$ cat src/rtl/mips_io_port_if.sv
// Bus-side and port-side signals of the mips_io_port memory-mapped I/O block.
// The slave modport is the responder's view; the master modport is the
// processor / external-world view used by whoever drives the block.
interface mips_io_port_if #(
  parameter int DATA_WIDTH = 32,
  parameter int IN_WIDTH   = 8
);
  // Processor memory-stage side
  logic [31:0]           addr;
  logic                  wr_en;
  logic                  rd_en;
  logic [DATA_WIDTH-1:0] wr_data;
  logic [DATA_WIDTH-1:0] rd_data;
  logic                  sel;

  // External side
  logic [IN_WIDTH-1:0]   port_in;
  logic [DATA_WIDTH-1:0] port_out;
  logic                  out_valid;
  logic                  out_ready;
  logic                  irq;

  modport slave (
    input  addr, wr_en, rd_en, wr_data, port_in, out_ready,
    output rd_data, sel, port_out, out_valid, irq
  );

  modport master (
    output addr, wr_en, rd_en, wr_data, port_in, out_ready,
    input  rd_data, sel, port_out, out_valid, irq
  );
endinterface

$ cat src/rtl/mips_io_port.sv
// Memory-mapped I/O responder for the MIPS data-memory stage.
// Register map (byte offsets from BASE_ADDR, addr[3:2] selects, addr[1:0] ignored):
//   0x0 OUT    R/W  last accepted store, driven on port_out
//   0x4 IN     RO   synchronized port_in, zero-extended
//   0x8 STATUS RO   bit0 IN_CHANGED, bit1 OVERRUN (both read-to-clear),
//                   bit2 out_valid (live)
//   0xC CTRL   R/W  bit0 IRQ_EN
//
// Output handshake: port_out carries data whenever out_valid is high; a
// transfer happens on every rising edge where out_valid && out_ready. After a
// transfer out_valid falls unless a store is accepted in that same cycle, in
// which case it stays high with the new data. port_out holds its value after
// a transfer. A store arriving while out_valid && !out_ready is dropped and
// sets OVERRUN.
module mips_io_port #(
  parameter int          DATA_WIDTH = 32,
  parameter int          IN_WIDTH   = 8,
  parameter logic [31:0] BASE_ADDR  = 32'h1001_0000
) (
  input logic clk,
  input logic reset,
  mips_io_port_if.slave bus
);

  localparam logic [1:0] REG_OUT    = 2'd0;
  localparam logic [1:0] REG_IN     = 2'd1;
  localparam logic [1:0] REG_STATUS = 2'd2;
  localparam logic [1:0] REG_CTRL   = 2'd3;

  // State registers
  logic [DATA_WIDTH-1:0] port_out_q,   port_out_d;
  logic                  out_valid_q,  out_valid_d;
  logic                  in_changed_q, in_changed_d;
  logic                  overrun_q,    overrun_d;
  logic                  irq_en_q,     irq_en_d;
  logic                  irq_q,        irq_d;
  logic [IN_WIDTH-1:0]   sync1_q,      sync1_d;
  logic [IN_WIDTH-1:0]   sync2_q,      sync2_d;
  logic [IN_WIDTH-1:0]   in_last_q,    in_last_d;

  // Decode / event signals
  logic       sel_hit;
  logic [1:0] reg_idx;
  logic       wr_out;
  logic       wr_ctrl;
  logic       rd_status;
  logic       transfer;
  logic       store_accept;
  logic       store_drop;
  logic       in_chg;

  // Read-mux helpers
  logic [DATA_WIDTH-1:0] in_ext;
  logic [DATA_WIDTH-1:0] status_word;
  logic [DATA_WIDTH-1:0] ctrl_word;
  logic [DATA_WIDTH-1:0] rd_data_c;

  // Byte-lane bits of the address do not affect register selection.
  logic unused_addr_bits;
  assign unused_addr_bits = &{1'b0, bus.addr[1:0]};

  // Address decode and bus event qualification
  always_comb begin
    sel_hit      = (bus.addr[31:4] == BASE_ADDR[31:4]);
    reg_idx      = bus.addr[3:2];
    wr_out       = sel_hit && bus.wr_en && (reg_idx == REG_OUT);
    wr_ctrl      = sel_hit && bus.wr_en && (reg_idx == REG_CTRL);
    rd_status    = sel_hit && bus.rd_en && (reg_idx == REG_STATUS);
    transfer     = out_valid_q && bus.out_ready;
    store_accept = wr_out && (!out_valid_q || bus.out_ready);
    store_drop   = wr_out && out_valid_q && !bus.out_ready;
    in_chg       = (sync2_q != in_last_q);
  end

  // Next-state logic for output port, flags, control and synchronizer
  always_comb begin
    port_out_d   = port_out_q;
    out_valid_d  = out_valid_q;
    in_changed_d = in_changed_q;
    overrun_d    = overrun_q;
    irq_en_d     = irq_en_q;

    // Output register: accepted store wins over a plain transfer.
    if (store_accept) begin
      port_out_d  = bus.wr_data;
      out_valid_d = 1'b1;
    end else if (transfer) begin
      out_valid_d = 1'b0;
    end

    // Sticky flags: a set event in the clearing cycle keeps the flag set.
    if (in_chg) begin
      in_changed_d = 1'b1;
    end else if (rd_status) begin
      in_changed_d = 1'b0;
    end

    if (store_drop) begin
      overrun_d = 1'b1;
    end else if (rd_status) begin
      overrun_d = 1'b0;
    end

    if (wr_ctrl) begin
      irq_en_d = bus.wr_data[0];
    end

    // Interrupt follows the flag value being loaded at this edge.
    irq_d = irq_en_q && in_changed_d;

    // Two-flop synchronizer plus history flop for change detection.
    sync1_d   = bus.port_in;
    sync2_d   = sync1_q;
    in_last_d = sync2_q;
  end

  // State register with asynchronous active-low reset
  always_ff @(posedge clk or negedge reset) begin
    if (!reset) begin
      port_out_q   <= '0;
      out_valid_q  <= 1'b0;
      in_changed_q <= 1'b0;
      overrun_q    <= 1'b0;
      irq_en_q     <= 1'b0;
      irq_q        <= 1'b0;
      sync1_q      <= '0;
      sync2_q      <= '0;
      in_last_q    <= '0;
    end else begin
      port_out_q   <= port_out_d;
      out_valid_q  <= out_valid_d;
      in_changed_q <= in_changed_d;
      overrun_q    <= overrun_d;
      irq_en_q     <= irq_en_d;
      irq_q        <= irq_d;
      sync1_q      <= sync1_d;
      sync2_q      <= sync2_d;
      in_last_q    <= in_last_d;
    end
  end

  // Zero-wait-state read mux; returns 0 when not selected or not reading
  always_comb begin
    in_ext                  = '0;
    in_ext[IN_WIDTH-1:0]    = sync2_q;
    status_word             = '0;
    status_word[2:0]        = {out_valid_q, overrun_q, in_changed_q};
    ctrl_word               = '0;
    ctrl_word[0]            = irq_en_q;
    rd_data_c               = '0;
    if (sel_hit && bus.rd_en) begin
      case (reg_idx)
        REG_OUT:    rd_data_c = port_out_q;
        REG_IN:     rd_data_c = in_ext;
        REG_STATUS: rd_data_c = status_word;
        REG_CTRL:   rd_data_c = ctrl_word;
        default:    rd_data_c = '0;
      endcase
    end
  end

  assign bus.rd_data   = rd_data_c;
  assign bus.sel       = sel_hit;
  assign bus.port_out  = port_out_q;
  assign bus.out_valid = out_valid_q;
  assign bus.irq       = irq_q;

endmodule

$ cat src/flat_wrapper.sv
// flat-port wrapper written by rule: the top's interface ports become plain ports
module mips_io_port_flat 
#(
  parameter int          DATA_WIDTH = 32,
  parameter int          IN_WIDTH   = 8,
  parameter logic [31:0] BASE_ADDR  = 32'h1001_0000
)
  (clk, reset, bus_addr, bus_wr_en, bus_rd_en, bus_wr_data, bus_port_in, bus_out_ready, bus_rd_data, bus_sel, bus_port_out, bus_out_valid, bus_irq);
  mips_io_port_if #(.DATA_WIDTH(DATA_WIDTH), .IN_WIDTH(IN_WIDTH)) bus_i ();
  input logic clk;
  input logic reset;
  input wire logic [$bits(bus_i.addr)-1:0] bus_addr;
  input wire logic [$bits(bus_i.wr_en)-1:0] bus_wr_en;
  input wire logic [$bits(bus_i.rd_en)-1:0] bus_rd_en;
  input wire logic [$bits(bus_i.wr_data)-1:0] bus_wr_data;
  input wire logic [$bits(bus_i.port_in)-1:0] bus_port_in;
  input wire logic [$bits(bus_i.out_ready)-1:0] bus_out_ready;
  output wire logic [$bits(bus_i.rd_data)-1:0] bus_rd_data;
  output wire logic [$bits(bus_i.sel)-1:0] bus_sel;
  output wire logic [$bits(bus_i.port_out)-1:0] bus_port_out;
  output wire logic [$bits(bus_i.out_valid)-1:0] bus_out_valid;
  output wire logic [$bits(bus_i.irq)-1:0] bus_irq;
  assign bus_i.addr = bus_addr;
  assign bus_i.wr_en = bus_wr_en;
  assign bus_i.rd_en = bus_rd_en;
  assign bus_i.wr_data = bus_wr_data;
  assign bus_i.port_in = bus_port_in;
  assign bus_i.out_ready = bus_out_ready;
  assign bus_rd_data = bus_i.rd_data;
  assign bus_sel = bus_i.sel;
  assign bus_port_out = bus_i.port_out;
  assign bus_out_valid = bus_i.out_valid;
  assign bus_irq = bus_i.irq;
  mips_io_port #(.DATA_WIDTH(DATA_WIDTH), .IN_WIDTH(IN_WIDTH), .BASE_ADDR(BASE_ADDR)) u_core (.clk(clk), .reset(reset), .bus(bus_i));
endmodule
$ cat config.mk
export PLATFORM = ihp-sg13g2
export DESIGN_NAME = mips_io_port_flat
export DESIGN_NICKNAME = d
export VERILOG_FILES = /design/src/rtl/mips_io_port_if.sv /design/src/rtl/mips_io_port.sv /design/src/flat_wrapper.sv
export SDC_FILE = /design/constraint.sdc
export NUM_CORES = 1
export LEC_CHECK = 0
export BUFFER_PORTS_ARGS = -buffer_cell sg13g2_buf_2
export CORE_MARGIN = 22
export CORE_UTILIZATION = 50
export CTS_CLUSTER_DIAMETER = 200
export CTS_CLUSTER_SIZE = 5
export DETAILED_ROUTE_END_ITERATION = 12
export HOLD_SLACK_MARGIN = 0.15
export PLACE_DENSITY_LB_ADDON = 0.2
export REMOVE_ABC_BUFFERS = 1
export SYNTH_ARGS = -nofsm -noshare
export SYNTH_HDL_FRONTEND = slang
export SYNTH_SLANG_ARGS = --single-unit
export TNS_END_PERCENT = 20
$ cat constraint.sdc
create_clock -name clk -period 3.9 [get_ports clk]
set_input_delay 0.39 -clock clk [delete_from_list [all_inputs] [get_ports clk]]
set_output_delay 0.39 -clock clk [all_outputs]
set_load 0.01 [all_outputs]
## Yosys cells after proc, flatten, opt, wreduce, memory -nomap -nowiden

Cells that the tools add are included.
W data, S select, Z words.

| word-level totals | value |
|---|---|
| output and inout port bits | 67 |
| flip-flop bits (word level) | 61 |
| input port bits | 77 |

| cells by class | value |
|---|---|
| eq/ne operators | 5 |
| muxes and demuxes | 8 |
| reduce and logical (&&, ||, !) cells | 16 |

Operators by type and width:

| operator | count |
|---|---|
| $pmux W32 S4 | 1 |
| $mux W32 | 1 |
| $eq A28 B25 Y1 const B | 1 |
| $logic_and A1 B1 Y1 | 10 |
| $ne A8 B8 Y1 | 1 |
| $mux W1 | 6 |
| $eq A2 B2 Y1 const B | 2 |
| $reduce_bool A2 Y1 | 2 |
| $eq A2 B1 Y1 const B | 1 |
| $logic_not A1 Y1 | 2 |
| $logic_not A2 Y1 | 1 |
| $logic_or A1 B1 Y1 | 1 |

## Longest topological paths before layout

Gate-level depths: netlist (run 1).

| depth | value |
|---|---|
| depth after elaboration | 6 |
| mapped depth | 6 |
| depth with buffers taken out | 4 |

## Worst setup path after synthesis (run 1)

Ideal clock, no wire load.

| path | value |
|---|---|
| path type | input to output |
| start | input bus_addr[23] |
| end | output bus_rd_data[10] |
| arrival time | 1257 ps |
| path slack | 2253 ps |
| cell stages on the path | 6 |
| cell sequence | nor4_2 nand4_1 buf_4 nor4_2 buf_1 and2_1 |

| on the way | value |
|---|---|
| cells in the longest elaborated chain, start to end | 3 |

Ends and longest elaborated chain:

| element | RTL line | text |
|---|---|---|
| from (decl) | flat_wrapper.sv:12 | `input wire logic [$bits(bus_i.addr)-1:0] bus_addr;` |
| $eq A28 B25 Y1 | mips_io_port.sv:64 | `sel_hit = (bus.addr[31:4] == BASE_ADDR[31:4]);` |
| $logic_and A1 B1 Y1 | mips_io_port.sv:151 | `if (sel_hit && bus.rd_en) begin` |
| $mux W32 | mips_io_port.sv:151 |  |
| to (decl) | flat_wrapper.sv:18 | `output wire logic [$bits(bus_i.rd_data)-1:0] bus_rd_data;` |

No other way between the ends.

## Worst setup path after layout (run 1)

| path | value |
|---|---|
| start | input bus_addr[23] |
| end | output bus_rd_data[9] |

The elaborated chain is that of the path after synthesis.

==> results of run 1 <==
==> where the power goes <==
part	internal, mW	total (mW)	switching, mW
Sequential	0.847	0.850	0.00345
Clock	0.310	0.478	0.168
Combinational	0.0320	0.0545	0.0224
Total	1.19	1.38	0.194
==> sequential cells by signal, indices dropped and copies added (netlist names) <==
register	flops
u_core.in_changed_q	1
u_core.sync1_q	8
u_core.overrun_q	1
u_core.in_last_q	8
u_core.bus.out_valid	1
u_core.bus.port_out	32
u_core.in_last_d	8
u_core.bus.irq	1
u_core.irq_en_q	1
==> layout make-up <==
class                           instances  area (um2)  share of cell area
Clock buffer                           17         392              0.0595
Clock inverter                          3        16.3             0.00248
Inverter                                5        27.2             0.00413
Multi-Input combinational cell        124        1610               0.244
Sequential cell                        61        2990               0.454
Timing Repair Buffer                  169        1550               0.236
==> metrics by stage <==
| step | instances | setup WS, ns |
|---|---|---|
| 6_report | 379 | 1.52 |
| 5_1_grt | 379 | 1.35 |
| 3_5_place_dp | 351 | 1.47 |
| 2_1_floorplan | 190 | 1.43 |
| 4_1_cts | 378 | 1.50 |
| 3_3_place_gp | 351 | 1.55 |
==> worst max-delay path by stage <==
stage / startpoint / end / slack [ns] / cells past startpoint
after detailed placement: bus_addr[23] / u_core.bus.port_out[9] / 1.47 / 8
after floorplan: bus_addr[23] / u_core.bus.port_out[27] / 1.43 / 4
after global placement: bus_addr[23] / u_core.bus.port_out[31] / 1.55 / 8
after global routing: bus_addr[23] / bus_rd_data[16] / 1.35 / 8
after CTS: bus_addr[23] / bus_rd_data[19] / 1.50 / 8
final: bus_addr[23] / bus_rd_data[9] / 1.52 / 8
==> routing by layer <==
metal | track usage | share of wire | vias up
Metal1 | - | - | 1097
Metal2 | 0.190 | 0.54 | 893
Metal3 | 0.124 | 0.45 | 16
Metal4 | 0 | 0.010 | 0
Metal5 | 0 | 0 | -
==> repair_timing <==
action	in CTS	in global routing
endpoints found under the setup margin	0	0
hold buffers	7	1
hold endpoints to repair	7	1
gates resized for setup	0	0
==> logic make-up (layout without fill, tap and decap cells) <==
group | Yosys count | in the layout | synth area share
flops | 61 | 61 | 0.628
mux | 36 | 36 | 0.142
buf+inv | 15 | 194 | 0.0347
xor+xnor | 8 | 8 | 0.0244
simple gates | 68 | 68 | 0.146
compound gates | 12 | 12 | 0.0244
==> cell usage in the layout, fill, tap and decap left out, drive strengths merged, types with 3 or more instances in the layout <==
| cell | instances |
|---|---|
| buf | 178 |
| nand2 | 3 |
| nor4 | 9 |
| a21oi | 5 |
| nor2 | 7 |
| dfrbpq | 61 |
| inv | 8 |
| nand4 | 4 |
| nand3 | 3 |
| mux2 | 35 |
| dlygate4sd3 | 8 |
| xnor2 | 8 |
| nor3 | 6 |
| o21ai | 4 |
| and2 | 30 |
| nor2b | 3 |
==> metrics, run 1 <==
status finished, violations left; failing checks max-fanout violations; Period minus WS final about 2.4 ns; FP Rows 25; count leader, synth dfrbpq_1; total track usage 0.0767; Pleak roughly 210 nW; Tcrit/Tclk final 0.611; Vias between 2000 and 2500; Peak supply drop 0.00270 V; I/O pins ~140; Fill cells 428; crit path cell chain buf_2, nor4_2, nand4_1, nor4_2, buf_1, buf_1, and2_1, buf_2; top cells by count, synth dfrbpq_1, mux2_1, and2_1, xnor2_1, nor2_1; routed wl Metal3 5.00 mm; critical path fanouts, max 8; GRT Residual Overflow 0; Core ar. around 0.0092 mm2; Post-DP Area a little over 0.006 mm2; Yosys reg bits 61; design area ~0.0066 mm2; Detail Route Antenna Nets 0; CP Capture Type primary output; via/cell ratio between 5 and 6; Post-Route WL between 10 and 15 mm; Post-Syn Area ~0.0048 mm2; Worst EP required between 3 and 4 ns; CP max-delay cell nor4_2; clk buf depth 2; Final Core Density 0.715; first-pass GRT wire length 16.1 mm; most area-consuming cells after synthesis dfrbpq_1, mux2_1, and2_1, xnor2_1, nor4_2; type of origin of the critical path primary input; end of the worst hold path u_core.in_last_d[4]; WL/cell approximately 29 um; reg-to-reg critical path endpoint u_core.bus.port_out[12]; area delta synth->final 38.4%; largest net degree at the start of global routing 17; tapcells inserted 0; max-slew violation count 0; share of cells above drive strength 1 0.441; FF-to-FF setup slack 2.22 ns; DP HPWL a little over 9 mm; Final Hold Fails 0; Mean Syn Cell Area between 20 and 25 um2; slew margin rel. 0.833; DRT iter0 DRCs 66; Power Density 210 mW/mm2; top-area cell type share of the netlist area 0.628; initial antenna violation count 0; FF-to-FF Start u_core.bus.out_valid; Post-CTS Setup Bufs 0; Skew-Pair Late Insertion Delay 0.32 ns; FF-to-FF path depth 7; sequential fraction of the synthesis area 0.628; Root Buffer buf_4; drt drc 0; WP buf/inv 4; max-cap viol count 0; Worst Hold Depth 0; Worst path top cell family by delay simple AND/OR/NAND/NOR gates; RSZ-0062 raised after global routing false; clock sink count about 60; actual slew at the worst max-slew pin between 0.4 and 0.5 ns; CP arrival 1.99 ns; Hold Path Class flop to flop; Max Freq around 0.42 GHz; total power around 1.4 mW; ant diodes 0; die area about 0.02 mm2; Metal4 routed WL ~120 um; CTS tree done; die height between 100 and 150 um; Main synth FF type dfrbpq_1; Routed Metal2 length 6.04 mm; final setup fails 0; final RePlAce weighted congestion between 0.6 and 0.7; Die X around 140 um; starting density of the core 0.517; Inserted Clock Buffers 17; vias in the first global route 2200; kind of critical path primary input to primary output; max-fanout violation count 1; H-Tree Depth 4; PortBufs 141; Yosys cell types 27; worst clock skew 0.00266 ns; nets 455; Post-Synthesis Cells 200; hold path start u_core.sync1_q[4]; yosys warns 1; Hold WS just under 0.2 ns; clock-pin transition on the worst setup and hold timing paths around 0.030 ns; TritonRoute pass-1 iters 4; leading area contributor after synthesis dfrbpq_1; Setup TNS 0 ns; Crit path largest cell delay 0.42 ns
Power figures use the tool's default switching activity.
==> run 2, diff against run 1 <==
--- a/config.mk
+++ b/config.mk
@@ -7,7 +7,7 @@
 export LEC_CHECK = 0
 export BUFFER_PORTS_ARGS = -buffer_cell sg13g2_buf_2
 export CORE_MARGIN = 22
-export CORE_UTILIZATION = 50
+export CORE_UTILIZATION = 47
 export CTS_CLUSTER_DIAMETER = 200
 export CTS_CLUSTER_SIZE = 5
 export DETAILED_ROUTE_END_ITERATION = 12
==> constraint.sdc (replaced) <==
create_clock -name clk -period 2.4 [get_ports clk]
set_input_delay 0.24 -clock clk [delete_from_list [all_inputs] [get_ports clk]]
set_output_delay 0.24 -clock clk [all_outputs]
set_load 0.01 [all_outputs]
==> metrics, run 2 (same netlist as run 1, synthesis figures left out) <==
status finished, violations left; failing checks max-fanout violations; share of cells above drive strength 1 0.406 (-0.0344); Setup TNS 0 ns (unchanged); Detail Route Antenna Nets 0 (unchanged); Post-DP Area 0.00607 mm2 (+0.42%); DP HPWL 8.85 mm (-5.2%); pre-CTS setup slack 0.498 ns (-0.970 ns); Fill cells 421 (-1.6%); Die X 145 um (+2.2%); slew margin rel. 0.812 (-0.0212); TritonRoute pass-1 iters 4 (unchanged); max-slew violation count 0 (unchanged); tapcells inserted 0 (unchanged); Core ar. 0.00986 mm2 (+7.1%); worst clock skew 0.00342 ns (+0.000761 ns); Root Buffer buf_4; ant diodes 0 (unchanged); Power Density 318 mW/mm2 (+52%); design area 0.00717 mm2 (+8.8%); first-pass GRT wire length 17.7 mm (+9.6%); actual slew at the worst max-slew pin 0.472 ns (+0.0531 ns); Inserted Clock Buffers 17 (unchanged); final worst slack 0.513 ns (-1.01 ns); CP arrival 1.65 ns (-0.34 ns); Tcrit/Tclk final 0.786; initial antenna violation count 0 (unchanged); vias in the first global route 2354 (+7.0%); Peak supply drop 0.00693 V (+160%); total power 2.28 mW (+65%); Post-CTS Setup Bufs 0 (unchanged); max reg flops 32 (unchanged); CTS tree done; via/cell ratio 5.25 (-0.90%); clk buf depth 2 (unchanged); type of origin of the critical path primary input; Post-Route WL 11.7 mm (+4.6%); kind of critical path primary input to primary output; GRT Residual Overflow 0 (unchanged); Hold WS 0.192 ns (-0.0000340 ns); Hold Path Class flop to flop; RSZ-0062 raised after global routing false; H-Tree Depth 4 (unchanged); FP Rows 26 (+4.0%); die area 0.0209 mm2 (+4.4%); PortBufs 141 (unchanged); die height 145 um (+2.2%); CP startpoint bus_addr[23]; reg-to-reg critical path endpoint u_core.bus.port_out[21]; area delta synth->final 50.6%; nets 492 (+8.1%); FF-to-FF Start u_core.bus.out_valid; Max Freq 0.530 GHz; drt drc 0 (unchanged); FF-to-FF path depth 6 (-1); Final Core Density 0.727 (+0.0116); final RePlAce weighted congestion 0.614 (+1.8%); clock sink count 61 (unchanged); starting density of the core 0.483 (-0.0341); I/O pins 144 (unchanged); Worst EP required 2.16 ns (-1.35 ns); largest net degree at the start of global routing 17 (unchanged); Pleak 234 nW (+9.7%); most frequent cells in the layout buf_2, dfrbpq_1, dlygate4sd3_1; commonest non-fill, non-tap cell in the layout buf_2; Period minus WS final 1.89 ns; total track usage 0.0785 (+0.00182); Non-Filler Instances 416 (+9.8%); Final Hold Fails 0 (unchanged); Skew-Pair Late Insertion Delay 0.32 ns (about the same); DRT iter0 DRCs 162 (+150%); Worst Setup EP bus_rd_data[16]; max-cap viol count 0 (unchanged); FF-to-FF setup slack 1.06 ns (-1.16 ns); critical path fanouts, max 8 (unchanged); CP Capture Type primary output; max-fanout violation count 1 (unchanged); WL/cell 28.1 um (-4.7%); clock-pin transition on the worst setup and hold timing paths 0.03 ns (about the same); Vias 2182 (+8.8%); final setup fails 0 (unchanged); Cells after DPL 354 (+0.85%)
[run 2: routing by layer]
layer	GRT usage	up-vias	wire length, um
Metal4	0	2	108
Metal2	0.220	982	6830
Metal5	0	-	1
Metal1	-	1175	-
Metal3	0.108	23	4730
[run 2: how the worst min path moves through the flow]
stage | from | end | cells past startpoint
2_1_floorplan | u_core.sync1_q[0] | u_core.in_last_d[0] | 0
6_report | u_core.sync1_q[2] | u_core.in_last_d[2] | 0
3_3_place_gp | u_core.sync1_q[6] | u_core.in_last_d[6] | 0
4_1_cts | bus_wr_en | u_core.overrun_q | 4
5_1_grt | u_core.sync1_q[0] | u_core.in_last_d[0] | 0
3_5_place_dp | u_core.sync1_q[0] | u_core.in_last_d[0] | 0
[run 2: final cells by class]
cell class	instances	area (um2)	area share
Inverter	5	27.2	0.00380
Clock inverter	3	16.3	0.00228
Multi-Input combinational cell	124	1610	0.224
Clock buffer	17	392	0.0547
Sequential cell	61	2990	0.417
Timing Repair Buffer	206	2140	0.298
[run 2: worst max-delay path, stage by stage]
cell     delay, ns
buf_2         0.06
nor4_2        0.15
nand4_1       0.13
buf_1         0.16
nor4_2        0.44
buf_1         0.24
and2_1        0.13
buf_2         0.09
[run 2: repair_timing]
item	4_1_cts	5_1_grt
hold endpoints to repair	44	0
resized for setup	0	0
hold buffers	42	0
[run 2: power by group]
group,switching [mW],total [mW],internal [mW]
combinational,0.0421,0.124,0.0818
clock,0.271,0.775,0.504
sequential,0.00605,1.38,1.38
